[src/rtl/reset_sequencer.sv]
// Staggered per-stage reset generator: hold, ordered stage releases, then RUN with a saturating cycle count.
// Optional heartbeat watchdog is compiled in with `define WATCHDOG_EN.
module reset_sequencer #(
  parameter int NUM_STAGES  = 3,
  parameter int HOLD_CYCLES = 2,
  parameter int STAGE_GAP   = 4,
  parameter int WDOG_LIMIT  = 1024
) (
  input  logic                  clk,
  input  logic                  rst,
  input  logic                  soft_rst_req,
  input  logic                  heartbeat,
  output logic [NUM_STAGES-1:0] stage_rst,
  output logic                  seq_done,
  output logic [31:0]           seq_count,
  output logic                  wdog_expired
);

  localparam int CMAX_HG = (HOLD_CYCLES > STAGE_GAP) ? HOLD_CYCLES : STAGE_GAP;
  localparam int CMAX    = (CMAX_HG > WDOG_LIMIT) ? CMAX_HG : WDOG_LIMIT;
  localparam int CW      = $clog2(CMAX) + 1;

  localparam logic [CW-1:0] HOLD_LAST = CW'(HOLD_CYCLES);
  localparam logic [CW-1:0] GAP_LAST  = CW'(STAGE_GAP - 1);

  typedef enum logic [1:0] {HOLD, RELEASE, RUN} state_t;

  state_t                state, state_nxt;
  logic [CW-1:0]         cnt, cnt_nxt;
  logic [NUM_STAGES-1:0] stage_nxt;
  logic                  done_nxt;
  logic [31:0]           count_nxt;
  logic                  soft_hit;

  assign soft_hit = (state == RUN) && soft_rst_req;

  always_ff @(posedge clk) begin
    if (rst) begin
      state     <= HOLD;
      cnt       <= '0;
      stage_rst <= '1;
      seq_done  <= 1'b0;
      seq_count <= '0;
    end else begin
      state     <= state_nxt;
      cnt       <= cnt_nxt;
      stage_rst <= stage_nxt;
      seq_done  <= done_nxt;
      seq_count <= count_nxt;
    end
  end

  // Stages release by shifting zeros in from bit 0, so the order is monotonic by construction.
  always_comb begin
    state_nxt = state;
    cnt_nxt   = cnt;
    stage_nxt = stage_rst;
    done_nxt  = seq_done;
    count_nxt = seq_count;
    case (state)
      HOLD: begin
        if (cnt == HOLD_LAST) begin
          stage_nxt = stage_rst << 1;
          cnt_nxt   = '0;
          state_nxt = RELEASE;
        end else begin
          cnt_nxt = cnt + 1'b1;
        end
      end
      RELEASE: begin
        if (stage_rst == '0) begin
          state_nxt = RUN;
          done_nxt  = 1'b1;
          count_nxt = '0;
          cnt_nxt   = '0;
        end else if (cnt == GAP_LAST) begin
          stage_nxt = stage_rst << 1;
          cnt_nxt   = '0;
        end else begin
          cnt_nxt = cnt + 1'b1;
        end
      end
      RUN: begin
        if (soft_rst_req) begin
          state_nxt = HOLD;
          cnt_nxt   = '0;
          stage_nxt = '1;
          done_nxt  = 1'b0;
          count_nxt = '0;
        end else if (seq_count != 32'hFFFF_FFFF) begin
          count_nxt = seq_count + 32'd1;
        end
      end
      default: begin
        state_nxt = HOLD;
        cnt_nxt   = '0;
        stage_nxt = '1;
        done_nxt  = 1'b0;
        count_nxt = '0;
      end
    endcase
  end

`ifdef WATCHDOG_EN
  localparam logic [CW-1:0] WDOG_C = CW'(WDOG_LIMIT);

  logic [CW-1:0] wcnt, wcnt_nxt;
  logic          wdog_q, wdog_nxt;

  // Counter only runs in RUN; it saturates at the limit so the flag stays meaningful.
  always_comb begin
    wcnt_nxt = '0;
    wdog_nxt = wdog_q;
    if (soft_hit) begin
      wdog_nxt = 1'b0;
    end else if (state == RUN) begin
      if (!heartbeat) begin
        wcnt_nxt = (wcnt == WDOG_C) ? wcnt : wcnt + 1'b1;
        if (wcnt_nxt == WDOG_C) wdog_nxt = 1'b1;
      end
    end
  end

  always_ff @(posedge clk) begin
    if (rst) begin
      wcnt   <= '0;
      wdog_q <= 1'b0;
    end else begin
      wcnt   <= wcnt_nxt;
      wdog_q <= wdog_nxt;
    end
  end

  assign wdog_expired = wdog_q;
`else
  logic unused_wdog;
  assign unused_wdog  = heartbeat ^ soft_hit;
  assign wdog_expired = 1'b0;
`endif

endmodule

[config.mk]
export PLATFORM = asap7
export DESIGN_NAME = reset_sequencer
export DESIGN_NICKNAME = d
export VERILOG_FILES = /design/src/rtl/reset_sequencer.sv
export SDC_FILE = /design/constraint.sdc
export NUM_CORES = 1
export LEC_CHECK = 0
export ABC_AREA = 1
export BUFFER_PORTS_ARGS = -buffer_cell BUFx2_ASAP7_75t_R
export CORE_ASPECT_RATIO = 0.5
export CORE_MARGIN = 3
export CORE_UTILIZATION = 35
export CORNER = BC
export CTS_CLUSTER_SIZE = 20
export DETAILED_ROUTE_END_ITERATION = 6
export GPL_ROUTABILITY_DRIVEN = 0
export SLEW_MARGIN = 5
export SYNTH_ARGS = -nofsm -noshare
export SYNTH_HDL_FRONTEND = slang
export SYNTH_SLANG_ARGS = --single-unit
[constraint.sdc]
# times in ps, capacitances in fF
create_clock -name clk -period 367 [get_ports clk]
set_clock_uncertainty 10 [all_clocks]
set_input_delay 36.7 -clock clk [delete_from_list [all_inputs] [get_ports clk]]
set_output_delay 36.7 -clock clk [all_outputs]
set_load 5 [all_outputs]
==> results.py <==
metrics = {
    "timing": {
        "slew_violations": 0,
        "setup_viol": 0,
        "fin_crit_sh_pct": 73.0,
        "fin_crit_ps": 268,
        "tightestPinTransition_ps": 128,
        "finalSetupTns_ps": 0,
        "maxSlewHeadroom_pct": 60.0,
        "fin_ws_ps": 99.1,
        "hold_viol_final": 0,
        "fmax_mhz": 3730,
        "rsz0062_at_grt": "false",
    },
    "drt": {
        "dr.pass1.iters": 2,
        "postRouteAntennaNets": 0,
        "wl_m3_um": 465,
        "drt-total-wl_um": 955,
        "wl_per_cell_um": 1.83,
        "vias_per_cell": 6.26,
        "drt_iter0_markers": 29,
        "routed-wl-m4_um": 32,
        "vias": 3270,
        "drc": 0,
        "route.layer.m2.wl_um": 430,
    },
    "min_path": {
        "holdPathStages": 2,
        "min_from": "rst",
        "holdPathEnd": "seq_count[27]",
        "min_path_type": "in2reg",
    },
    "critical_path": {
        "crit_type": "reg2reg",
        "crit_path_end_kind": "flop",
        "rrSetupSlack_ps": 99,
        "cp_slowest_cell": "DFFHQNx1",
        "path_cells": "NOR2x2 -> NAND2x2 -> NOR3x2 -> NAND2x2 -> NOR2x2 -> NAND2x2 -> NAND2x2 -> NAND2x1 -> AOI21x1",
        "crit_top_cell": "NAND2x2",
        "crit_arrival_ps": 299,
        "r2r-start": "seq_count[0]",
        "timing.rr.end": "seq_count[14]",
        "cp_data_required_time_ps": 398,
        "critPathLaunchType": "flop",
        "max_stage_delay_ps": 53,
        "path_max_fanout": 28,
        "r2r_cells": 9,
    },
    "grt": {
        "grt_max_degree": 33,
        "grt_use_total_pct": 3.47,
        "grt_first_pass_wirelength_um": 1530,
        "gr-total-overflow": 0,
        "grt_pass1_vias": 3118,
    },
    "synth": {
        "synthCells": 426,
        "synth_compound_area_share_pct": 16.1,
        "syn_nets": 430,
        "ys_seq_elements": 49,
        "synth_xor_area_share_pct": 7.19,
        "syn_area_um2": 51.3,
        "synth_fa_ha_area_share_pct": 0,
        "ys_warn_count": 1,
        "seq_area_frac_synth_pct": 27.9,
        "synth.largest_area_cell": "DFFHQNx1",
        "synth_comb_area_leader": "simple AND/OR/NAND/NOR gates",
        "ys_types": 25,
        "synthTopCellsByArea": "DFFHQNx1, NAND2x1, AOI21x1, NOR2x1, XOR2x2",
        "postSynthAreaPerCell_um2": 0.120,
        "netlist.area_leader.share_pct": 27.9,
        "synth-simple-area-share_pct": 40.3,
    },
    "pwr": {
        "ir_drop_v": 0.00231,
        "power_leakage_uw": 0.0340,
        "powerDensity_nw_per_um2": 9740,
    },
    "job": {
        "maxCapViolCount": 0,
    },
    "clock_tree": {
        "clock_latency_ps": 45,
        "htree_levels": 2,
        "cts_buffer_depth": 2,
        "cts_buffers": 5,
        "cts-root-buf": "BUFx4",
        "ctsResizeCount": 0,
        "cts_tree": "done",
        "clk_pin_slew_ps": 22,
        "post-cts-setup-buffers": 0,
        "cts.sinks": 49,
        "cts_hold_repair.buffers": 0,
    },
    "final_layout": {
        "layout-drive-gt1-share_pct": 25.8,
        "nets": 465,
        "antennaDiodeCount": 0,
        "syn_to_final_growth_pct": 8.87,
    },
    "place": {
        "portBuffers": 38,
        "post-place-ws_ps": 95.4,
        "dpl.hpwl_um": 749,
    },
    "die": {
        "boundaryPins": 41,
        "fp.dieW_um": 23.1,
        "core_um2": 138,
        "dieArea_um2": 337,
        "rows": 30,
        "dieHeight_um": 14.6,
        "initial_core_util_pct": 37.1,
    },
    "run_status": {
        "status": "finished, final reports clean",
    },
}
flip-flops by register name, indices dropped and copies added (netlist names):
signal	flops
seq_count	32
state	2
cnt	11
seq_done	1
stage_rst	3
worst max-delay path: cells and delay by family (launching register included):
kind | cells | cell delay (ps)
and+or+nand+nor | 8 | 179
AOI/OAI and AO/OA | 1 | 9
DFF | 1 | 53
per-layer routing:
metal | vias up | share of wire (%) | track usage (%)
M7 | - | 0 | 0
M3 | 79 | 49 | 6.96
M5 | 0 | 2.8 | 0.801
M1 | 1399 | - | -
M6 | 0 | 0 | 0
M4 | 39 | 3.4 | 0.849
M2 | 1753 | 45 | 8.05
through the flow:
stage | util [%] | hold slack [ps] | cells | area, µm² | power [µW]
after floorplan | - | 39.5 | 426 | 51.3 | 413
after global placement | 39.6 | 40.0 | 514 | 54.8 | 411
after global routing | 40.4 | 7.06 | 522 | 55.8 | 562
final | 40.4 | 6.67 | 522 | 55.8 | 544
after detailed placement | 39.6 | 40.0 | 514 | 54.8 | 412
after CTS | 40.4 | 5.37 | 522 | 55.8 | 548
Yosys cell counts:
| cell | count |
|---|---|
| OA21x2 | 8 |
| NOR2x1 | 44 |
| AND2x2 | 19 |
| AND5x1 | 1 |
| NAND2x2 | 5 |
| OR3x1 | 1 |
| BUFx2 | 10 |
| OAI21x1 | 16 |
| DFFHQNx1 | 49 |
| AND4x1 | 2 |
| INVx2 | 12 |
| INVx1 | 55 |
| NAND3x1 | 22 |
| NOR2x2 | 2 |
| AND3x1 | 10 |
| NOR3x1 | 11 |
| NOR3x2 | 1 |
| NAND2x1 | 79 |
| AOI21x1 | 41 |
| OR5x1 | 2 |
| AO21x1 | 9 |
| XOR2x2 | 23 |
| BUFx12f | 2 |
| TIELOx1 | 1 |
| AND4x2 | 1 |
where the power goes:
group          switching (µW)  internal (µW)  total [µW]
Combinational             117           52.6         170
Sequential               11.9            220         232
Clock                    69.3           73.1         142
Total                     198            346         544
cells by family after synthesis:
family | count (synthesis)
and+or+nand+nor | 200
AOI/OAI and AO/OA | 74
DFF | 49
xor gates and xnor gates | 23
buffers and inverters | 79
other | 1
final cells by class:
cell class / instances / area, µm²
Fill cell: 738 / 82.4
Multi-Input combinational cell: 297 / 32.6
Sequential cell: 49 / 14.3
Inverter: 67 / 3.11
Timing Repair Buffer: 40 / 3.00
Tap cell: 60 / 1.75
Clock buffer: 8 / 1.05
Tie cell: 1 / 0.0437
cell usage in the layout (no fill, tap or decap):
cell type,Yosys,layout
AND2x2,19,19
AND3x1,10,10
AND4x1,2,2
AND4x2,1,1
AND5x1,1,1
AO21x1,9,9
AOI21x1,41,41
BUFx12,0,2
BUFx2,10,39
BUFx3,0,1
BUFx4,0,5
BUFx6f,0,1
DFFHQNx1,49,49
INVx1,55,55
INVx2,12,12
NAND2x1,79,79
NAND2x2,5,5
NAND3x1,22,22
NOR2x1,44,44
NOR2x2,2,2
NOR3x1,11,11
NOR3x2,1,1
OA21x2,8,8
OAI21x1,16,16
OR3x1,1,1
OR5x1,2,2
TIELOx1,1,1
XOR2x2,23,23
worst max path at each step:
stage          cells after the start    startpoint  slack, ps            end
6_report                           9  seq_count[0]         99  seq_count[14]
5_1_grt                            9  seq_count[0]         84  seq_count[12]
4_1_cts                            9  seq_count[0]        100  seq_count[28]
3_5_place_dp                       9  seq_count[0]         95  seq_count[28]
3_3_place_gp                       9  seq_count[0]         97  seq_count[28]
2_1_floorplan                     10  seq_count[0]        131  seq_count[20]
(Power assumes the default switching activity.)
